This run uses the IHP SG13G2 PDK with a modified .lib file. The gates' delay, capacitance and power values were changed, so the results differ from those of the original IHP SG13G2. The other PDK files (.lef, .gds, wire RC) are unchanged.

## src/rtl/tx_config.sv

```systemverilog
// Purpose: write-back instruction decoder; configures obuf drain, issues DDR write command(s), counts beats, reports done.
// Latency: accept -> conf/cmd valid next cycle; done pulse the cycle after the final beat; ready again the cycle after the pulse.
// Backpressure: one instruction in flight; conf and cmd valids each held until their own handshake; option TX_BURST_SPLIT_EN splits into MAX_BURST-beat commands.
module tx_config #(
    parameter int PE_NUM     = 32,
    parameter int INST_W     = 64,
    parameter int BEAT_BYTES = 64,
    parameter int MAX_BURST  = 16
) (
    input  logic              clk,
    input  logic              rst_n,
    input  logic [3:0]        layer_type,
    input  logic              ins_valid,
    output logic              ins_ready,
    input  logic [INST_W-1:0] ins,
    output logic              obuf_conf_valid,
    input  logic              obuf_conf_ready,
    output logic [3:0]        obuf_conf_mode,
    output logic [15:0]       obuf_conf_trans_num,
    output logic [PE_NUM-1:0] obuf_conf_mask,
    output logic              ddr_cmd_valid,
    input  logic              ddr_cmd_ready,
    output logic [31:0]       ddr_cmd_addr,
    output logic [15:0]       ddr_cmd_len,
    input  logic              beat_valid,
    input  logic              beat_ready,
    output logic              tx_done_pulse,
    output logic [3:0]        tx_done_opcode,
    output logic [5:0]        tx_done_buf_id,
    output logic              busy
);

    typedef enum logic [1:0] {IDLE, CONF, XFER, DONE} state_t;

    state_t            state_q, state_d;
    logic [3:0]        opcode_q, opcode_d;
    logic [5:0]        buf_id_q, buf_id_d;
    logic [11:0]       p_size_q, p_size_d;
    logic [31:0]       addr_q, addr_d;
    logic [15:0]       len_q, len_d;
    logic [PE_NUM-1:0] mask_q, mask_d;
    logic [3:0]        mode_q, mode_d;
    logic [11:0]       cnt_q, cnt_d;
    logic              conf_vld_q, conf_vld_d;
    logic              cmd_vld_q, cmd_vld_d;
    logic [3:0]        done_opcode_q, done_opcode_d;
    logic [5:0]        done_buf_id_q, done_buf_id_d;

    // Instruction field decode
    logic [3:0]        in_opcode;
    logic [5:0]        in_buf_id;
    logic [11:0]       in_p_size;
    logic [31:0]       in_addr;
    logic [7:0]        nib_shift;
    logic [PE_NUM-1:0] in_mask;
    logic [15:0]       first_len;
    logic              unused_ins_bits;

    assign in_opcode = ins[61:58];
    assign in_buf_id = ins[57:52];
    assign in_p_size = ins[51:40];
    assign in_addr   = ins[31:0];
    assign nib_shift = {in_buf_id, 2'b00};
    // Shifts past PE_NUM fall off the top, giving the required truncation.
    assign in_mask   = layer_type[0] ? (PE_NUM'(1) << in_buf_id) : (PE_NUM'(4'hF) << nib_shift);
    assign unused_ins_bits = ^{ins[INST_W-1:62], ins[39:32]};

`ifdef TX_BURST_SPLIT_EN
    localparam logic [11:0] MAX_LEN = 12'(MAX_BURST);

    // Beat index at which the currently issued command ends.
    logic [11:0] burst_end_q, burst_end_d;
    logic [11:0] next_len;

    function automatic logic [11:0] burst_len(input logic [11:0] rem);
        return (rem > MAX_LEN) ? MAX_LEN : rem;
    endfunction

    assign first_len = {4'b0, burst_len(in_p_size)};
    assign next_len  = burst_len(p_size_q - burst_end_q);
`else
    assign first_len = {4'b0, in_p_size};
`endif

    // Next-state, capture and handshake bookkeeping
    always_comb begin
        state_d       = state_q;
        opcode_d      = opcode_q;
        buf_id_d      = buf_id_q;
        p_size_d      = p_size_q;
        addr_d        = addr_q;
        len_d         = len_q;
        mask_d        = mask_q;
        mode_d        = mode_q;
        cnt_d         = cnt_q;
        conf_vld_d    = conf_vld_q;
        cmd_vld_d     = cmd_vld_q;
        done_opcode_d = done_opcode_q;
        done_buf_id_d = done_buf_id_q;
`ifdef TX_BURST_SPLIT_EN
        burst_end_d   = burst_end_q;
`endif
        case (state_q)
            IDLE: begin
                if (ins_valid) begin
                    opcode_d = in_opcode;
                    buf_id_d = in_buf_id;
                    p_size_d = in_p_size;
                    addr_d   = in_addr;
                    len_d    = first_len;
                    mask_d   = in_mask;
                    mode_d   = layer_type;
                    cnt_d    = '0;
`ifdef TX_BURST_SPLIT_EN
                    burst_end_d = first_len[11:0];
`endif
                    if (in_p_size == 12'd0) begin
                        state_d       = DONE;
                        done_opcode_d = in_opcode;
                        done_buf_id_d = in_buf_id;
                    end else begin
                        state_d    = CONF;
                        conf_vld_d = 1'b1;
                        cmd_vld_d  = 1'b1;
                    end
                end
            end
            CONF: begin
                if (obuf_conf_ready) conf_vld_d = 1'b0;
                if (ddr_cmd_ready)   cmd_vld_d  = 1'b0;
                if ((!conf_vld_q || obuf_conf_ready) && (!cmd_vld_q || ddr_cmd_ready))
                    state_d = XFER;
            end
            XFER: begin
                if (ddr_cmd_ready) cmd_vld_d = 1'b0;
                if (beat_valid && beat_ready) begin
                    cnt_d = cnt_q + 12'd1;
                    if (cnt_d == p_size_q) begin
                        state_d       = DONE;
                        done_opcode_d = opcode_q;
                        done_buf_id_d = buf_id_q;
                    end
`ifdef TX_BURST_SPLIT_EN
                    else if (cnt_d == burst_end_q) begin
                        cmd_vld_d   = 1'b1;
                        addr_d      = addr_q + 32'(len_q) * 32'(BEAT_BYTES);
                        len_d       = {4'b0, next_len};
                        burst_end_d = burst_end_q + next_len;
                    end
`endif
                end
            end
            DONE: begin
                state_d = IDLE;
            end
            default: state_d = IDLE;
        endcase
    end

    // State and captured-field registers
    always_ff @(posedge clk or negedge rst_n) begin
        if (!rst_n) begin
            state_q       <= IDLE;
            opcode_q      <= '0;
            buf_id_q      <= '0;
            p_size_q      <= '0;
            addr_q        <= '0;
            len_q         <= '0;
            mask_q        <= '0;
            mode_q        <= '0;
            cnt_q         <= '0;
            conf_vld_q    <= 1'b0;
            cmd_vld_q     <= 1'b0;
            done_opcode_q <= '0;
            done_buf_id_q <= '0;
`ifdef TX_BURST_SPLIT_EN
            burst_end_q   <= '0;
`endif
        end else begin
            state_q       <= state_d;
            opcode_q      <= opcode_d;
            buf_id_q      <= buf_id_d;
            p_size_q      <= p_size_d;
            addr_q        <= addr_d;
            len_q         <= len_d;
            mask_q        <= mask_d;
            mode_q        <= mode_d;
            cnt_q         <= cnt_d;
            conf_vld_q    <= conf_vld_d;
            cmd_vld_q     <= cmd_vld_d;
            done_opcode_q <= done_opcode_d;
            done_buf_id_q <= done_buf_id_d;
`ifdef TX_BURST_SPLIT_EN
            burst_end_q   <= burst_end_d;
`endif
        end
    end

    assign ins_ready           = (state_q == IDLE);
    assign busy                = (state_q != IDLE);
    assign obuf_conf_valid     = conf_vld_q;
    assign obuf_conf_mode      = mode_q;
    assign obuf_conf_trans_num = {4'b0, p_size_q};
    assign obuf_conf_mask      = mask_q;
    assign ddr_cmd_valid       = cmd_vld_q;
    assign ddr_cmd_addr        = addr_q;
    assign ddr_cmd_len         = len_q;
    assign tx_done_pulse       = (state_q == DONE);
    assign tx_done_opcode      = done_opcode_q;
    assign tx_done_buf_id      = done_buf_id_q;

endmodule

```

## config.mk

```make
export PLATFORM = ihp-sg13g2
export DESIGN_NAME = tx_config
export DESIGN_NICKNAME = d
export VERILOG_FILES = /design/src/rtl/tx_config.sv
export SDC_FILE = /design/constraint.sdc
export NUM_CORES = 1
export LEC_CHECK = 0
export ABC_AREA = 1
export BUFFER_PORTS_ARGS = -buffer_cell sg13g2_buf_2
export CAP_MARGIN = 20
export CORE_MARGIN = 30
export CORE_UTILIZATION = 44
export DETAILED_ROUTE_END_ITERATION = 12
export LIB_FILES = /design/modified/sg13g2_stdcell_typ_1p20V_25C.lib
export PLACE_DENSITY = 0.82
export SLEW_MARGIN = 40
export SYNTH_ARGS = -nofsm -noshare
export SYNTH_HDL_FRONTEND = slang
export SYNTH_SLANG_ARGS = --single-unit
export TNS_END_PERCENT = 5
```

## constraint.sdc

```tcl
create_clock -name clk -period 2.79 [get_ports clk]
set_clock_uncertainty 0.1 [all_clocks]
set_input_delay 0.1395 -clock clk [delete_from_list [all_inputs] [get_ports clk]]
set_output_delay 0.1395 -clock clk [all_outputs]
set_load 0.02 [all_outputs]
```

## ihp-sg13g2_excerpts/config.mk

```make
# Some lines of ihp-sg13g2/config.mk
# A value set with ?= is a default, which the design's own settings replace.
export DONT_USE_CELLS += \
sg13g2_lgcp_1 \
sg13g2_sighold \
sg13g2_slgcp_1 \
sg13g2_dfrbp_2
export MIN_ROUTING_LAYER    ?= Metal2
export MAX_ROUTING_LAYER    ?= Metal5
```

## ihp-sg13g2_excerpts/tech.lef

```lef
# Some lines of ihp-sg13g2/lef/sg13g2_tech.lef
LAYER Metal2
  TYPE ROUTING ;
  DIRECTION VERTICAL ;
  PITCH 0.48 ;
  WIDTH 0.20 ;
END Metal2
LAYER Metal3
  TYPE ROUTING ;
  DIRECTION HORIZONTAL ;
  PITCH 0.42 ;
  WIDTH 0.20 ;
END Metal3
LAYER Metal4
  TYPE ROUTING ;
  DIRECTION VERTICAL ;
  PITCH 0.48 ;
  WIDTH 0.20 ;
END Metal4
LAYER Metal5
  TYPE ROUTING ;
  DIRECTION HORIZONTAL ;
  PITCH 0.42 ;
  WIDTH 0.20 ;
END Metal5
# Some lines of ihp-sg13g2/lef/sg13g2_stdcell.lef
SITE CoreSite
  CLASS CORE ;
  SIZE 0.48 BY 3.78 ;
END CoreSite
```

## ihp-sg13g2_excerpts/setRC.tcl

```tcl
# Some lines of ihp-sg13g2/setRC.tcl
# kohm/um and pF/um, for estimates until the routed wires are extracted.
set_layer_rc -layer Metal2 -resistance 2.53519E-03 -capacitance 1.69121E-04
set_layer_rc -layer Metal3 -resistance 1.54329E-03 -capacitance 1.82832E-04
set_layer_rc -layer Metal4 -resistance 6.31424E-04 -capacitance 1.66454E-04
set_layer_rc -layer Metal5 -resistance 6.84051E-04 -capacitance 8.57431E-05
set_wire_rc -signal -resistance 2.07259E-03 -capacitance 1.73072E-04
set_wire_rc -clock -resistance 2.48603E-03 -capacitance 1.44812E-04
```

## ihp-sg13g2_excerpts/modified/cells.lib

```liberty
/* modified .lib: these are not the original PDK's values */
/* An excerpt, not the whole library; the values are the modified ones that the flow read. It holds,
   for a selection of cell families, the type with the most instances after synthesis of the first
   run. Some cells of the worst setup path after synthesis of the first run are included. Some of
   that path's arcs have their delay table, with only the index points near the path's slews and
   loads. Of an arc's conditions, only those that set its delay on the path are kept. Further tables
   are examples, with their first few index points only. Other cells, attributes and tables are
   omitted. */
/* /design/modified/sg13g2_stdcell_typ_1p20V_25C.lib (modified) */
library (sg13g2_stdcell_typ_1p20V_25C) {
  delay_model : table_lookup;
  capacitive_load_unit (1,pf);
  leakage_power_unit : "1pW";
  time_unit : "1ns";
  voltage_unit : "1V";
  nom_voltage : 1.2;
  power_lut_template (POWER_7x7ds1) {
    variable_1 : input_transition_time;
    variable_2 : total_output_net_capacitance;
  }
  lu_table_template (TIMING_DELAY_7x7ds1) {
    variable_1 : input_net_transition;
    variable_2 : total_output_net_capacitance;
  }
  power_lut_template (passive_POWER_7x1ds1) {
    variable_1 : input_transition_time;
  }
  cell (sg13g2_a22oi_1) {
    area : 10.8486;
    cell_leakage_power : 186.079;
    pin (Y) {
      direction : "output";
      function : "!((A1*A2)+(B1*B2))";
      max_capacitance : 0.3;
      timing () {
        related_pin : "A1";
        timing_sense : negative_unate;
        timing_type : combinational;
        cell_rise (TIMING_DELAY_7x7ds1) {
          index_1 ("0.0186, 0.0966");
          index_2 ("0.001, 0.0234");
          values ( \
            "0.0535345, 0.183694", \
            "0.0812077, 0.216667" \
          );
        }
      }
    }
    pin (A1) {
      direction : "input";
      capacitance : 0.00431402;
    }
    pin (A2) {
      direction : "input";
      capacitance : 0.00430301;
    }
    pin (B1) {
      direction : "input";
      capacitance : 0.00422264;
    }
    pin (B2) {
      direction : "input";
      capacitance : 0.00419139;
    }
  }
  cell (sg13g2_and3_1) {
    area : 12.7008;
    cell_leakage_power : 183.328;
    pin (X) {
      direction : "output";
      function : "(A*B*C)";
      max_capacitance : 0.3;
      timing () {
        related_pin : "A";
        timing_sense : positive_unate;
        timing_type : combinational;
        cell_rise (TIMING_DELAY_7x7ds1) {
          index_1 ("0.0186, 0.0966, 0.174");
          index_2 ("0.001, 0.0234, 0.039");
          values ( \
            "0.116871, 0.21516, 0.272312", \
            "0.15821, 0.257163, 0.31469", \
            "0.188304, 0.289253, 0.346807" \
          );
        }
      }
    }
    pin (A) {
      direction : "input";
      capacitance : 0.00309358;
    }
    pin (B) {
      direction : "input";
      capacitance : 0.00306758;
    }
    pin (C) {
      direction : "input";
      capacitance : 0.00307743;
    }
  }
  cell (sg13g2_buf_1) {
    area : 7.2576;
    cell_leakage_power : 73.9124;
    pin (X) {
      direction : "output";
      function : "A";
      max_capacitance : 0.3;
    }
    pin (A) {
      direction : "input";
      capacitance : 0.00301031;
    }
  }
  cell (sg13g2_buf_8) {
    area : 23.5872;
    pin (X) {
      direction : "output";
      function : "A";
      max_capacitance : 2.4;
      timing () {
        related_pin : "A";
        timing_sense : positive_unate;
        timing_type : combinational;
        cell_fall (TIMING_DELAY_7x7ds1) {
          index_1 ("0.0186, 0.0966, 0.174");
          index_2 ("0.001, 0.1872");
          values ( \
            "0.0901483, 0.183875", \
            "0.143283, 0.23874", \
            "0.17866, 0.277211" \
          );
        }
      }
    }
    pin (A) {
      direction : "input";
      capacitance : 0.0113925;
    }
  }
  cell (sg13g2_dfrbpq_1) {
    area : 48.9888;
    cell_leakage_power : 495.201;
    pin (Q) {
      direction : "output";
      function : "IQ";
      max_capacitance : 0.3;
      timing () {
        related_pin : "CLK";
        timing_sense : non_unate;
        timing_type : rising_edge;
        cell_rise (TIMING_DELAY_7x7ds1) {
          index_1 ("0.0186, 0.0966");
          index_2 ("0.0234, 0.039, 0.0648");
          values ( \
            "0.292454, 0.349631, 0.444499", \
            "0.342807, 0.400137, 0.494533" \
          );
        }
      }
    }
    pin (CLK) {
      direction : "input";
      capacitance : 0.00299125;
      internal_power () {
        rise_power (passive_POWER_7x1ds1) {
          index_1 ("0.0186, 0.0966");
          values ( \
            "0.0175644, 0.0169502" \
          );
        }
      }
    }
    pin (D) {
      direction : "input";
      capacitance : 0.00153319;
    }
    pin (RESET_B) {
      direction : "input";
      capacitance : 0.00549359;
    }
    ff (IQ,IQN) {
      clear : "RESET_B'";
      clocked_on : "CLK";
      next_state : "D";
    }
  }
  cell (sg13g2_inv_1) {
    area : 5.4432;
    cell_leakage_power : 41.5821;
    pin (Y) {
      direction : "output";
      function : "!(A)";
      max_capacitance : 0.3;
      timing () {
        related_pin : "A";
        timing_sense : negative_unate;
        timing_type : combinational;
        cell_rise (TIMING_DELAY_7x7ds1) {
          index_1 ("0.0186, 0.0966, 0.174");
          index_2 ("0.001, 0.0234, 0.039");
          values ( \
            "0.0252946, 0.104423, 0.157609", \
            "0.0489951, 0.156676, 0.211981", \
            "0.0608349, 0.198067, 0.259822" \
          );
        }
      }
      internal_power () {
        related_pin : "A";
        rise_power (POWER_7x7ds1) {
          index_1 ("0.0186, 0.0966");
          index_2 ("0.001, 0.0234, 0.039");
          values ( \
            "0.00185241, 0.00238209, 0.0023748", \
            "0.00185186, 0.00208724, 0.00218076" \
          );
        }
      }
    }
    pin (A) {
      direction : "input";
      capacitance : 0.00318287;
    }
  }
  cell (sg13g2_mux2_1) {
    area : 18.144;
    cell_leakage_power : 192.144;
    pin (X) {
      direction : "output";
      function : "(!S*A0)+(S*A1)";
      max_capacitance : 0.3;
      timing () {
        related_pin : "A0";
        timing_sense : positive_unate;
        timing_type : combinational;
        cell_rise (TIMING_DELAY_7x7ds1) {
          index_1 ("0.0186, 0.0966");
          index_2 ("0.001, 0.0234");
          values ( \
            "0.102647, 0.1944", \
            "0.148788, 0.240974" \
          );
        }
      }
      internal_power () {
        related_pin : "S";
        rise_power (POWER_7x7ds1) {
          index_1 ("0.0186, 0.0966, 0.174");
          index_2 ("0.001, 0.0234, 0.039");
          values ( \
            "0.0157936, 0.0164558, 0.0165037", \
            "0.0156346, 0.0162633, 0.0163649", \
            "0.0155804, 0.0160858, 0.016193" \
          );
        }
      }
    }
    pin (A0) {
      direction : "input";
      capacitance : 0.00286397;
    }
    pin (A1) {
      direction : "input";
      capacitance : 0.00297115;
    }
    pin (S) {
      direction : "input";
      capacitance : 0.00520182;
    }
  }
  cell (sg13g2_nand2_1) {
    area : 7.2576;
    cell_leakage_power : 82.8705;
    pin (Y) {
      direction : "output";
      function : "!(A*B)";
      max_capacitance : 0.3;
      timing () {
        related_pin : "B";
        timing_sense : negative_unate;
        timing_type : combinational;
        cell_fall (TIMING_DELAY_7x7ds1) {
          index_1 ("0.0186, 0.0966, 0.174");
          index_2 ("0.001, 0.0234");
          values ( \
            "0.0508383, 0.185854", \
            "0.0865569, 0.239337", \
            "0.107258, 0.284721" \
          );
        }
      }
    }
    pin (A) {
      direction : "input";
      capacitance : 0.00354969;
    }
    pin (B) {
      direction : "input";
      capacitance : 0.00366309;
    }
  }
  cell (sg13g2_nor2_1) {
    area : 7.2576;
    cell_leakage_power : 63.8511;
    pin (Y) {
      direction : "output";
      function : "!(A+B)";
      max_capacitance : 0.3;
    }
    pin (A) {
      direction : "input";
      capacitance : 0.00276702;
    }
    pin (B) {
      direction : "input";
      capacitance : 0.00265634;
    }
  }
  cell (sg13g2_nor3_2) {
    area : 16.3296;
    pin (Y) {
      direction : "output";
      function : "!(A+B+C)";
      max_capacitance : 0.6;
      timing () {
        related_pin : "C";
        timing_sense : negative_unate;
        timing_type : combinational;
        cell_rise (TIMING_DELAY_7x7ds1) {
          index_1 ("0.0966, 0.174");
          index_2 ("0.001, 0.0468, 0.078");
          values ( \
            "0.0702227, 0.285667, 0.424997", \
            "0.084629, 0.316582, 0.455854" \
          );
        }
      }
    }
    pin (A) {
      direction : "input";
      capacitance : 0.00524132;
    }
    pin (B) {
      direction : "input";
      capacitance : 0.00523414;
    }
    pin (C) {
      direction : "input";
      capacitance : 0.00507038;
    }
  }
  cell (sg13g2_o21ai_1) {
    area : 9.072;
    cell_leakage_power : 83.5824;
    pin (Y) {
      direction : "output";
      function : "!((A1+A2)*B1)";
      max_capacitance : 0.3;
      timing () {
        related_pin : "A1";
        timing_sense : negative_unate;
        timing_type : combinational;
        cell_rise (TIMING_DELAY_7x7ds1) {
          index_1 ("0.0186, 0.0966");
          index_2 ("0.001, 0.0234, 0.039");
          values ( \
            "0.0842203, 0.28177, 0.41704", \
            "0.120139, 0.3226, 0.458227" \
          );
        }
      }
    }
    pin (A1) {
      direction : "input";
      capacitance : 0.00384357;
    }
    pin (A2) {
      direction : "input";
      capacitance : 0.00380828;
    }
    pin (B1) {
      direction : "input";
      capacitance : 0.00365898;
    }
  }
  cell (sg13g2_tielo) {
    area : 7.2576;
    cell_leakage_power : 74.0454;
    pin (L_LO) {
      direction : "output";
      function : "0";
    }
  }
  cell (sg13g2_xnor2_1) {
    area : 14.5152;
    cell_leakage_power : 181.133;
    pin (Y) {
      direction : "output";
      function : "!(A^B)";
      max_capacitance : 0.3;
      timing () {
        related_pin : "B";
        timing_sense : positive_unate;
        timing_type : combinational;
        when : "A";
        cell_rise (TIMING_DELAY_7x7ds1) {
          index_1 ("0.0186, 0.0966, 0.174");
          index_2 ("0.001, 0.0234");
          values ( \
            "0.060584, 0.120057", \
            "0.0892946, 0.150109", \
            "0.108294, 0.169905" \
          );
        }
      }
      timing () {
        related_pin : "B";
        timing_sense : non_unate;
        timing_type : combinational;
        cell_rise (TIMING_DELAY_7x7ds1) {
          index_1 ("0.0186, 0.0966, 0.174");
          index_2 ("0.001, 0.0234, 0.039");
          values ( \
            "0.0419546, 0.160387, 0.240507", \
            "0.0671408, 0.192438, 0.272817", \
            "0.0829365, 0.222942, 0.304183" \
          );
        }
      }
    }
    pin (A) {
      direction : "input";
      capacitance : 0.00522826;
    }
    pin (B) {
      direction : "input";
      capacitance : 0.00473213;
    }
  }
}
```

# results with the modified .lib
Word-level counts from Yosys, hierarchy flattened
Index checks and enable logic that the tools add are counted.
- $add $sub $neg: 1
- multiply operators: 0
- divide/modulo/power cells: 0
- magnitude comparators: 0
- equality and inequality tests: 12
- shifts and indexed selects: 2
- muxes and demuxes: 26
- bitwise operators: 0
- reductions and logical operators: 19
- operators with widths (cell ; number):
    $mux 32 ; 1
    $shl 1x6->32 const A ; 1
    $shl 4x8->32 const A ; 1
    $mux 12 ; 2
    $mux 6 ; 4
    $pmux 12 s2 ; 1
    $mux 4 ; 4
    $add 12x1->12 const B ; 1
    $eq 12x12->1 ; 1
    $logic_not 12->1 ; 1
    $ne 2x2->1 const B ; 6
    $pmux 6 s2 ; 1
    $reduce_and 4->1 ; 3
    $mux 2 ; 5
    $pmux 2 s4 ; 1
    $pmux 4 s2 ; 1
    $reduce_bool 2->1 ; 4
    $reduce_and 5->1 ; 1
    $eq 2x2->1 const B ; 2
    $mux 1 ; 4
    $ne 2x1->1 const B ; 2
    $pmux 1 s2 ; 2
    $reduce_and 3->1 ; 1
    $eq 2x1->1 const B ; 1
    6 further kinds ; 9
- register bits after elaboration: 116
- latch bits: 0
- bits in writable memories: 0
- memory bits (read-only): 0
- bits of input ports: 75
- output and inout bits: 115
- logic and storage cells: 72
- memories: 0

Depth between registers and ports, before layout
Gate-level depths: netlist of the first run.
- word-level depth: 5
- gate-level depth with buffers: 14
- depth with buffers taken out: 14

Worst setup path after synthesis of the first run
OpenSTA, ideal clock, no wires.
- kind: reg2reg
- start point: register cnt_q[0]
- end point: register done_buf_id_q[0] (netlist: tx_done_buf_id[0])
- library setup time: 0.161 ns
- data arrival time: 1.783 ns
- slack: 0.746 ns
- stages on the path, launching flop included: 14
- path buffers: 1
- clock period less this slack: 2.044 ns
- cell sequence: dfrbpq_1 -> nand2_2 -> nor4_2 -> nand2_2 -> nor3_2 -> nand2_2 -> xnor2_1 -> xnor2_1 -> nand2_1 -> nor4_2 -> nor2_2 -> buf_8 -> nor2_2 -> nor2_2
- longest elaborated chain between the ends: 4
- ends and longest elaborated chain (what ; RTL line ; source):
    start, declared ; 43 ; logic [11:0] cnt_q, cnt_d;
    start signal, assigned ; 188 ; cnt_q <= cnt_d;
    $add 12x1->12 ; 137 ; cnt_d = cnt_q + 12'd1;
    $eq 12x12->1 ; 138 ; if (cnt_d == p_size_q) begin
    $ne 2x2->1 (no source line) ; -- ;
    $reduce_and 5->1 (no source line) ; -- ;
    end signal, assigned ; 192 ; done_buf_id_q <= done_buf_id_d;
    end, declared ; 47 ; logic [5:0] done_buf_id_q, done_buf_id_d;
Every way passes these cells.
A chain may end at the register's enable or synchronous reset.

Worst setup path after layout of the first run
- start point: register state_q[0]
- end point: register mask_q[1] (netlist: obuf_conf_mask[1])
- longest elaborated chain between the ends: 2
- ends and longest elaborated chain (what ; RTL line ; source):
    start, declared ; 35 ; state_t state_q, state_d;
    start signal, assigned ; 180 ; state_q <= state_d;
    $logic_not 2->1 ; 103 ; case (state_q)
    $reduce_and 2->1 (no source line) ; -- ;
    end signal, assigned ; 186 ; mask_q <= mask_d;
    end, declared ; 41 ; logic [PE_NUM-1:0] mask_q, mask_d;
Every way passes these cells.

The excerpt's cells in the synthesized netlist of the first run
- instances and area (library cell ; number ; total area (um^2)):
    dfrbpq_1 ; 116 ; 5682.7
    inv_1 ; 80 ; 435.5
    mux2_1 ; 47 ; 852.8
    nor2_1 ; 46 ; 333.8
    a22oi_1 ; 40 ; 433.9
    buf_1 ; 40 ; 290.3
    nand2_1 ; 25 ; 181.4
    xnor2_1 ; 16 ; 232.2
    nor3_2 ; 4 ; 65.3
    buf_8 ; 2 ; 47.2
    and3_1 ; 2 ; 25.4
    o21ai_1 ; 1 ; 9.1
    tielo ; 1 ; 7.3
    other types (13) ; 127 ; 1302.7
    all cells ; 547 ; 9899.7

Worst setup path after synthesis of the first run, arc by arc
OpenSTA, ideal clock, no wires.
- kind: reg2reg
- clock arrival at the launching flip-flop: 0.0000 ns
- arc by arc (library cell ; timing arc ; edges ; input slew (ns) ; load (pF) ; arc delay (ns)):
    dfrbpq_1 ; CLK -> Q ; rise -> rise ; 0.0000 ; 0.0245 ; 0.2845
    nand2_2 ; A -> Y ; rise -> fall ; 0.1420 ; 0.0147 ; 0.1395
    nor4_2 ; D -> Y ; fall -> rise ; 0.1086 ; 0.0118 ; 0.1573
    nand2_2 ; A -> Y ; rise -> fall ; 0.1690 ; 0.0122 ; 0.1376
    nor3_2 ; C -> Y ; fall -> rise ; 0.1050 ; 0.0117 ; 0.1228
    nand2_2 ; A -> Y ; rise -> fall ; 0.1212 ; 0.0122 ; 0.1218
    xnor2_1 ; B -> Y ; fall -> rise ; 0.0939 ; 0.0090 ; 0.1111
    xnor2_1 ; B -> Y ; rise -> rise ; 0.1004 ; 0.0038 ; 0.0978
    nand2_1 ; B -> Y ; rise -> fall ; 0.0691 ; 0.0074 ; 0.1161
    nor4_2 ; D -> Y ; fall -> rise ; 0.0897 ; 0.0168 ; 0.1825
    nor2_2 ; B -> Y ; rise -> fall ; 0.2067 ; 0.0112 ; 0.0837
    buf_8 ; A -> X ; fall -> fall ; 0.0656 ; 0.0497 ; 0.1470
    nor2_2 ; B -> Y ; fall -> rise ; 0.0505 ; 0.0052 ; 0.0539
    nor2_2 ; B -> Y ; rise -> fall ; 0.0461 ; 0.0015 ; 0.0275
- data arrival time: 1.7830 ns
- required time: 2.5289 ns
- slack: 0.7458 ns

# results with the modified .lib
==> results.md, run 1 <==
- Grt ovf: 0
- Max-slew violation count: 0
- Pleak: 0.703 uW
- Synthesis-stage register bit count: 116
- Share of layout cells above drive strength 1: 29.9%
- Non-filler cells, final: approximately 860
- Via density: 5.67
- Cell Pwr Density: 785 mW/mm^2
- Hpwl dp: ~19 mm
- First-pass DRT Iterations: 5
- Port buffer count: 171
- Die Y-Extent: 210 um
- Iter 0 DRT Violations: around 340
- Total GRT Usage: 7.71%
- RSZ-0062 raised after global routing: yes
- Vias in the first global route: around 5,000
- Placed insts: between 700 and 800
- Distinct cells, synth: 26
- Crit share post-route: ~95%
- Warnings from Yosys: 1
- Boundary Pins: 190
- Placed Area: 0.0116 mm^2
- Worst setup EP type: register
- Maximum vdd drop: 11.4 mV
- Filler cells: 992
- Routability cong.: 0.582
- Sw Ratio: 20.4%
- Final setup viols: 0
- Share of power burned in registers: between 40% and 50%
- Hold WC Path Type: in2reg
- Global-route wire length before repair: ~38 mm
- WL final: 25.9 mm
- Fmax: 379 MHz
- R2R cell count: 9
- Final net count: 928
- Clk sinks: around 120
- Per-cell routed wire length: about 30 um
- Initial antenna violation count: 0
- Critical path arrival: 3.01 ns
- Synthesized cell area: around 0.0099 mm^2
- Type of origin of the critical path: register
- Max-slew headroom: between 80 and 90%
- Final Hold Fails: 0
- Max-fanout violation count: 1
- Post-Syn Instances: 547
- Detail Route Antenna Nets: 0
- Tap Cells: 0
- Starting density of the core: 44.8%
- Die area: around 0.044 mm^2
- Clock power frac: 29.5%
- Worst-path fanout max: 8
- Run status: complete, but fails checks
- Combinational group share of total power: a little under a quarter
- Worst skew pair latency: 0.63 ns
- Worst-Margin Slew: around 0.39 ns
- Internal power: 8900 uW
- Hold Path Cell Cnt: 3
- TritonCTS clock tree: done
- DRC viols: 0
- Footprint of the multi-input gates: 0.00339 mm^2
- Via count: a little under 5,000
- Final Worst Setup Slack: 0.151 ns
- Setup WS pre-CTS: around 0.14 ns
- Clk pin slew, worst setup/hold paths: 0.04 ns
- Row count: 39
- DIE WIDTH: ~210 um
- Final Instance Area: 0.0143 mm^2
- Synth Flop Type: dfrbpq_1
- Failing checks: max-fanout violations
- Worst Path Required: 3.16 ns
- Htree depth: 5
- CTS Buf Count: 49
- Syn-to-layout area delta: 44.0%
- Power Total: 11,200 uW
- Syn_area_per_cell: 18.1 um^2
- Largest net degree at the start of global routing: 17
- Max Root-Sink Buffers: 3
- Setup CP Type: reg2reg
- Min cycle time layout: around 2.6 ns
- Psw: ~2300 uW
- Max-cap viol count: 0
- Clk root buf: buf_8
- Core ar.: 0.0221 mm^2
- Core Util, Final: around 65%
- Inserted Diodes: 0
- Reg area: between 0.005 and 0.006 mm^2
- Sequential fraction of the synthesis area: 57.4%
power by group through the flow:
stage               Combinational (uW)  Clock [uW]  Sequential [uW]
floorplan                         1100           0             5630
global placement                  2360           0             5360
detailed placement                2380           0             5390
CTS                               2530        3320             5350
global route                      2700        3410             5400
finish                            2530        3300             5360
state kept, by name (all words and copies together) (netlist names):
register	count
state_q	2
tx_done_buf_id	6
ddr_cmd_valid	1
obuf_conf_mask	32
p_size_q	12
opcode_q	4
obuf_conf_mode	4
tx_done_opcode	4
cnt_q	12
buf_id_q	6
obuf_conf_valid	1
ddr_cmd_addr	32
cell type report:
| cell class | instances | area share (%) |
|---|---|---|
| clock buffers | 49 | 10.6 |
| multi-input cells | 303 | 23.8 |
| inverters | 80 | 3.05 |
| repair buffers | 295 | 21.9 |
| flip-flops and latches | 116 | 39.9 |
| clock inverters | 12 | 0.458 |
| tie cells | 8 | 0.407 |
metrics by stage:
step           TNS (ns)  hold WS, ns
2_1_floorplan         0        0.168
3_3_place_gp          0        0.267
3_5_place_dp          0        0.271
4_1_cts               0        0.162
5_1_grt         -0.0497        0.184
6_report              0        0.204
layout by cell type, fill, tap and decap left out, drive strengths merged:
cell and instances:
a21o 1, a21oi 35, a22oi 40, and3 2, buf 275, dfrbpq 116, dlygate4sd3 69, inv 92
mux2 47, nand2 28, nand3 7, nand3b 2, nand4 6, nor2 67, nor2b 4, nor3 26
nor4 14, o21ai 1, tielo 8, xnor2 16, xor2 7
worst max-delay path, stage by stage, from the launching register on:
cell and delay [ns]:
dfrbpq_1 0.28, nor2_1 0.20, inv_1 0.18, nor2_1 0.19
buf_4 0.29, buf_1 0.24, buf_2 0.23, nor2_1 0.06
o21ai_1 0.13, dlygate4sd3_1 0.58
what timing repair did:
| action | 4_1_cts | 5_1_grt |
|---|---|---|
| gates resized for setup | 0 | 2 |
| setup buffers | 0 | 0 |
| hold buffers | 69 | 0 |
| endpoints found under the setup margin | 0 | 9 |
| endpoints found under the hold margin | 103 | 0 |
cell usage after synthesis (3+ instances only):
| cell | count | area, um^2 |
|---|---|---|
| nand2_1 | 25 | 181 |
| xor2_1 | 7 | 102 |
| buf_1 | 40 | 290 |
| nand3_1 | 7 | 63.5 |
| nor2b_1 | 4 | 36.3 |
| nor3_1 | 22 | 200 |
| nor3_2 | 4 | 65.3 |
| mux2_1 | 47 | 853 |
| nor4_1 | 12 | 131 |
| nand4_1 | 6 | 65.3 |
| xnor2_1 | 16 | 232 |
| dfrbpq_1 | 116 | 5680 |
| nor2_2 | 21 | 229 |
| buf_2 | 5 | 45.4 |
| a21oi_1 | 35 | 318 |
| inv_1 | 80 | 435 |
| a22oi_1 | 40 | 434 |
| nor2_1 | 46 | 334 |
| nand2_2 | 3 | 32.7 |
worst paths after layout:
path                        startpoint                 end  slack, ns
hold / removal                 ins[20]    ddr_cmd_addr[20]       0.20
hold reg to reg            buf_id_q[0]         buf_id_q[0]       0.28
min in group asynchronous        rst_n   tx_done_buf_id[2]       0.34
max in group asynchronous        rst_n  obuf_conf_mask[18]       1.37
setup reg to reg            state_q[0]   obuf_conf_mask[1]       0.15
setup / recovery            state_q[0]   obuf_conf_mask[1]       0.15
layer usage:
| layer | global-route usage (%) | vias to the layer above | wire (um) | share of wire, % |
|---|---|---|---|---|
| Metal3 | 10.7 | 123 | 10000 | 39 |
| Metal1 | - | 2522 | - | - |
| Metal4 | 0.0980 | 0 | 785 | 3.0 |
| Metal5 | 0 | - | 0 | 0 |
| Metal2 | 21.3 | 2245 | 15200 | 58 |
cell families after synthesis:
kind of cell | after synthesis | synth area share (%)
compound gates | 77 | 7.81
xor+xnor | 23 | 3.37
buf+inv | 127 | 8.27
flops | 116 | 57.4
mux | 47 | 8.61
other cells | 1 | 0.0733
simple gates | 156 | 14.5
(Power assumes the default switching activity.)
==> run 2: changes to the inputs <==
PLACE_DENSITY = 0.85   (was 0.82)
clock period = 2.1 ns   (was 2.79 ns; I/O delays follow)
# results with the modified .lib
==> results.md, run 2 (synthesis results as in run 1) <==
- Per-cell routed wire length: 30.2 um (+0.39%)
- Hold Path Cell Cnt: 4 (+1)
- Cell mode on critical path: nand2_2
- WP buf/inv: 2 (-3)
- Htree depth: 5 (unchanged)
- Hold EP: p_size_q[8]
- WL final: 27.0 mm (+4.0%)
- Via count: 5,081 (+3.9%)
- Final Instance Area: 0.0145 mm^2 (+1.8%)
- Die Y-Extent: 210 um (unchanged)
- Die area: 0.0441 mm^2 (unchanged)
- Failing checks: max-fanout violations, negative setup slack
- Max-slew headroom: 85.4% (+0.77 points)
- Final setup viols: 11 (+11)
- Row count: 39 (unchanged)
- Min-delay src: ins[48]
- Placed Area: 0.0117 mm^2 (+1.5%)
- Share of layout cells above drive strength 1: 30.5% (+0.64 points)
- CP max stage cell: dfrbpq_2
- Grt ovf: 0 (unchanged)
- Tap Cells: 0 (unchanged)
- Worst hold slack: 0.143 ns (-0.0606 ns)
- Max-slew violation count: 0 (unchanged)
- Commonest cells after routing, fill and taps aside: buf_2 (182), dfrbpq_1 (114), inv_1 (90), buf_1 (72), dlygate4sd3_1 (68)
- CTS Buf Count: 49 (unchanged)
- Max-cap viol count: 0 (unchanged)
- Vias in the first global route: 5,137 (+2.1%)
- Setup CP Type: reg2reg
- Cell Pwr Density: 1030 mW/mm^2 (+31%)
- Reg-to-reg setup timing slack: -0.08 ns (-0.23 ns)
- Crit share post-route: 104% (+9.4 points)
- Maximum vdd drop: 12.1 mV (+5.8%)
- Internal power: 11,800 uW (+33%)
- Max Root-Sink Buffers: 3 (unchanged)
- Hold WC Path Type: in2reg
- Via density: 5.68 (+0.30%)
- Clock power frac: 29.5% (about the same)
- Run status: complete, but fails checks
- Routability cong.: 0.572 (-1.8%)
- DIE WIDTH: 210 um (unchanged)
- Iter 0 DRT Violations: 394 (+18%)
- R2R cell count: 13 (+4)
- RR Startpoint: cnt_q[0]
- Top Usage Layer GRT: Metal2
- DRC viols: 0 (unchanged)
- Total GRT Usage: 7.95% (+0.24 points)
- TritonCTS clock tree: done
- Reg2reg end: tx_done_buf_id[0]
- Clk sinks: 116 (unchanged)
- Final Worst Setup Slack: -0.0842 ns (-0.235 ns)
- Top delay family on crit path: simple AND/OR/NAND/NOR gates
- Worst skew pair latency: 0.65 ns (+0.02 ns)
- Max-fanout violation count: 1 (unchanged)
- Initial antenna violation count: 0 (unchanged)
- Detail Route Antenna Nets: 0 (unchanged)
- Psw: 3060 uW (+34%)
- Sw Ratio: 20.6% (+0.12 points)
- Worst-Margin Slew: 0.366 ns (-0.0194 ns)
- Hpwl dp: 19.2 mm (+1.1%)
- Global-route wire length before repair: 39.2 mm (+3.6%)
- Syn-to-layout area delta: 46.6%
- Share of power burned in registers: 47.8% (about the same)
- First-pass DRT Iterations: 4 (-1)
- Port buffer count: 171 (unchanged)
- Starting density of the core: 44.8% (unchanged)
- Pleak: 0.680 uW (-3.2%)
- Critical path arrival: 2.57 ns (-0.44 ns)
- Clk root buf: buf_8
- Metal3 Use GR: 11.1% (+0.44 points)
- Crit-path max cell delay: 0.26 ns (-0.32 ns)
- GR Util Metal4: 0.225% (+0.13 points)
- Worst-path fanout max: 7 (-1)
- Worst Path Required: 2.48 ns (-0.68 ns)
- Most common cell after layout, fill and taps aside: buf_2
- Final net count: 959 (+3.3%)
- Type of origin of the critical path: register
- Critical Path Start: cnt_q[0]
- Critical path cell sequence: nand2_2, nor4_2, nand2_2, buf_2, xnor2_1, xnor2_1, nand2_1, nor3_2, nand2_2, nor4_2, buf_2, nor3_1, nor2_2
- Core ar.: 0.0221 mm^2 (unchanged)
- Metal2 usage: 21.7% (+0.40 points)
- RSZ-0062 raised after global routing: yes
- Inserted Diodes: 0 (unchanged)
- Clk pin slew, worst setup/hold paths: 0.04 ns (about the same)
- Boundary Pins: 190 (unchanged)
- Worst setup EP type: register
- Largest net degree at the start of global routing: 17 (unchanged)
- Final Hold Fails: 0 (unchanged)
- Combinational group share of total power: 22.7% (about the same)
- Fmax: 458 MHz (+21%)
- Min cycle time layout: 2.18 ns (-0.455 ns)
## run 2: worst reg2reg max path, stage delays in order, from the launching register on
cell and delay, ns:
dfrbpq_2 0.26, nand2_2 0.12, nor4_2 0.17, nand2_2 0.13, buf_2 0.16, xnor2_1 0.10, xnor2_1 0.10, nand2_1 0.10
nor3_2 0.10, nand2_2 0.11, nor4_2 0.20, buf_2 0.25, nor3_1 0.07, nor2_2 0.06
## run 2: final cells by class
type                            instances  area (um^2)
Clock inverter                         12         65.3
Tie cell                                8         58.1
Sequential cell                       116         5690
Clock buffer                           49         1500
Multi-Input combinational cell        303         3410
Timing Repair Buffer                  326         3350
Fill cell                             981         7560
Inverter                               80          439
## run 2: worst max path at each step
stage                     cells after the start                 to  slack [ns]
after floorplan                              13  tx_done_buf_id[0]        0.06
after global placement                       12  tx_done_buf_id[2]       -0.07
after detailed placement                     12  tx_done_opcode[2]       -0.11
after CTS                                    12  tx_done_buf_id[1]       -0.14
after global routing                         13  tx_done_opcode[0]       -0.29
final                                        13  tx_done_buf_id[0]       -0.08
## run 2: stage by stage
step	util (%)	power (uW)	std cells	setup WS, ns	TNS (ns)
after floorplan	-	8950	554	0.0558	0
after global placement	53.1	10300	755	-0.0658	-0.535
after detailed placement	53.1	10400	755	-0.110	-0.996
after CTS	65.6	14900	889	-0.137	-1.26
after global routing	65.8	15400	894	-0.295	-3.04
final	65.8	14900	894	-0.0842	-0.767
## run 2: metal layers
layer	vias to the layer above	routed length (um)
Metal5	-	5
Metal4	2	986
Metal3	165	10400
Metal2	2338	15600
Metal1	2576	-
## run 2: repair_timing
action	4_1_cts	5_1_grt
setup endpoints to repair	11	67
hold buffers	68	0
endpoints found under the hold margin	107	0
cloned	0	0
gates resized for setup	6	4
setup buffers	5	5
pin swaps	7	8
## run 2: power groups by stage
stage          combinational, uW  clock, uW  sequential, uW
3_3_place_gp                3180          0            7120
5_1_grt                     3610       4550            7190
3_5_place_dp                3210          0            7150
6_report                    3380       4400            7120
2_1_floorplan               1460          0            7480
4_1_cts                     3390       4420            7110
==> run 3: changes to the inputs <==
ABC_AREA = unset   (was 1)
# results with the modified .lib
==> results.md, run 3 <==
- Run status: complete, but fails checks
- Failing checks: max-fanout violations, negative setup slack
- Top delay family on crit path: simple AND/OR/NAND/NOR gates
- Power Total: 14,200 uW (-4.5%)
- Crit share post-route: 121% (+17 points)
- Synthesis-stage register bit count: 116 (unchanged)
- Initial antenna violation count: 0 (unchanged)
- Detail Route Antenna Nets: 0 (unchanged)
- Critical path arrival: 2.91 ns (+0.34 ns)
- Starting density of the core: 44.3% (-0.59 points)
- Via count: 5,489 (+8.0%)
- Max-fanout violation count: 1 (unchanged)
- Footprint of the multi-input gates: 0.00390 mm^2 (+14%)
- Min cycle time layout: 2.55 ns (+0.367 ns)
- Top cells by area, synth: dfrbpq_1 (56%), mux2_1 (14%), o21ai_1 (5.5%)
- Boundary Pins: 190 (unchanged)
- Syn-to-layout area delta: 47.6%
- Syn_area_per_cell: 19.3 um^2 (+6.9%)
- RSZ-0062 raised after global routing: yes
- Iter 0 DRT Violations: 411 (+4.3%)
- Final net count: 951 (-0.83%)
- Maximum vdd drop: 15.7 mV (+31%)
- Top-count cell post-synth: dfrbpq_1
- CTS Buf Count: 49 (unchanged)
- Max-slew violation count: 0 (unchanged)
- Worst setup EP type: register
- Reg-to-reg setup timing slack: -0.45 ns (-0.37 ns)
- DIE WIDTH: 212 um (+0.77%)
- Top cell type's share of synthesized area: 56.2% (-1.2 points)
- Final Hold Fails: 0 (unchanged)
- Routability cong.: 0.552 (-3.5%)
- Distinct cells, synth: 33 (+27%)
- Worst skew pair latency: 0.63 ns (-0.02 ns)
- Clk pin slew, worst setup/hold paths: 0.04 ns (about the same)
- Clk sinks: 116 (unchanged)
- Leading area contributor after synthesis: dfrbpq_1
- Final Worst Setup Slack: -0.451 ns (-0.367 ns)
- TritonCTS clock tree: done
- Pleak: 0.717 uW (+5.5%)
- Htree depth: 5 (unchanged)
- Core ar.: 0.0229 mm^2 (+3.6%)
- Max Root-Sink Buffers: 3 (unchanged)
- Largest net degree at the start of global routing: 17 (unchanged)
- WP buf/inv: 2 (unchanged)
- Synthesized cell area: 0.0101 mm^2 (+2.2%)
- Filler cells: 1,003 (+2.2%)
- Vias in the first global route: 5,334 (+3.8%)
- Worst-Margin Slew: 0.399 ns (+0.0324 ns)
- Share of layout cells above drive strength 1: 28.6% (-2.0 points)
- Crit-path max cell delay: 0.29 ns (+0.03 ns)
- Final setup viols: 13 (+2)
- Max-cap viol count: 0 (unchanged)
- Hpwl dp: 20.0 mm (+4.3%)
- Post-Syn Instances: 523 (-4.4%)
- Worst Path Required: 2.46 ns (-0.02 ns)
- Via density: 6.20 (+9.0%)
- Critical path cell sequence: nand4_1, buf_2, mux2_2, a221oi_1, nor4_2, nand3_1, o21ai_1, buf_2, mux2_1
- Worst-path fanout max: 6 (-1)
- Per-cell routed wire length: 33.7 um (+12%)
- Cell Pwr Density: 952 mW/mm^2 (-7.2%)
- Fmax: 392 MHz (-14%)
- Clk root buf: buf_8
- Global-route wire length before repair: 42.9 mm (+9.6%)
- Hold WC Path Type: in2reg
- Non-filler cells, final: 886 (-0.89%)
- Die area: 0.0448 mm^2 (+1.6%)
- Port buffer count: 171 (unchanged)
- CP max stage cell: o21ai_1
- Cell mode on critical path: buf_2
- Warnings from Yosys: 1 (unchanged)
- Total GRT Usage: 8.66% (+0.70 points)
- Tap Cells: 0 (unchanged)
- Reg area: 0.00569 mm^2 (about the same)
- Commonest cells after routing, fill and taps aside: buf_2 (186), dfrbpq_1 (113), buf_1 (81), mux2_1 (80), dlygate4sd3_1 (72)
- Synth Flop Type: dfrbpq_1
- Sequential fraction of the synthesis area: 56.2% (-1.2 points)
- Die Y-Extent: 212 um (+0.77%)
- Grt ovf: 0 (unchanged)
- Synth top cells by count: dfrbpq_1 (116), mux2_1 (80), o21ai_1 (61)
- Type of origin of the critical path: register
- WL final: 29.9 mm (+11%)
- Max-slew headroom: 84.1% (-1.3 points)
- Most common cell after layout, fill and taps aside: buf_2
- Placed insts: 745 (-1.3%)
- Setup CP Type: reg2reg
- Row count: 40 (+2.6%)
- First-pass DRT Iterations: 5 (+1)
- DRC viols: 0 (unchanged)
- Inserted Diodes: 0 (unchanged)
run 3: timing repair:
action	in CTS	in global routing
hold buffers	73	0
pin swaps	3	7
endpoints found under the setup margin	11	32
resized for setup	3	9
setup buffers	4	3
hold endpoints to repair	106	0
run 3: path summary, 6_finish.rpt:
| check | start | end | cells past startpoint |
|---|---|---|---|
| setup / recovery | cnt_q[2] | tx_done_buf_id[1] | 9 |
| hold / removal | ins[20] | ddr_cmd_addr[20] | 3 |
| setup reg to reg | cnt_q[2] | tx_done_buf_id[1] | 9 |
| hold reg to reg | obuf_conf_mask[2] | obuf_conf_mask[2] | 1 |
| max in group asynchronous | rst_n | buf_id_q[5] | 5 |
| min in group asynchronous | rst_n | obuf_conf_mask[1] | 3 |
run 3: routing by layer:
layer   vias up  routed length [um]  global-route usage [%]
Metal1     2605                   -                       -
Metal2     2613               16900                    24.3
Metal3      269               11000                    11.4
Metal4        2                1960                   0.411
Metal5        -                   3                       0
run 3: cell families after synthesis:
logic type | Yosys count | synth area share (%)
buffers and inverters | 68 | 5.27
DFF | 116 | 56.2
other | 1 | 0.0717
and+or+nand+nor | 145 | 12.5
muxes | 81 | 14.5
xor gates and xnor gates | 17 | 2.44
AOI/OAI and AO/OA | 95 | 8.96
run 3: final cells by class:
type	count	share of cell area (%)
Tie cell	8	0.389
Inverter	15	0.547
Clock inverter	12	0.437
Multi-Input combinational cell	338	26.1
Timing Repair Buffer	348	24.3
Sequential cell	116	38.1
Clock buffer	49	10.1
run 3: stage by stage:
stage                     util, %  setup slack [ns]  cell area [um^2]  setup TNS [ns]  hold slack, ns
after floorplan                 -            -0.157             10200           -1.57           0.133
after global placement       52.9            -0.188             12100           -1.71           0.268
after detailed placement     52.9            -0.251             12100           -2.23           0.269
after CTS                    65.1            -0.189             14900           -1.47           0.140
after global routing         65.3            -0.539             14900           -5.29           0.141
final                        65.3            -0.451             14900           -4.15           0.174
run 3: report_power, final:
part | internal (uW) | total [uW] | switching, uW
Combinational | 1900 | 3280 | 1380
Sequential | 6170 | 6510 | 337
Clock | 3360 | 4430 | 1070
run 3: worst reg2reg max path, stage delays in order, from the launching register on:
cell      delay [ns]
dfrbpq_2        0.28
nand4_1         0.26
buf_2           0.23
mux2_2          0.21
a221oi_1        0.09
nor4_2          0.16
nand3_1         0.20
o21ai_1         0.29
buf_2           0.29
mux2_1          0.28
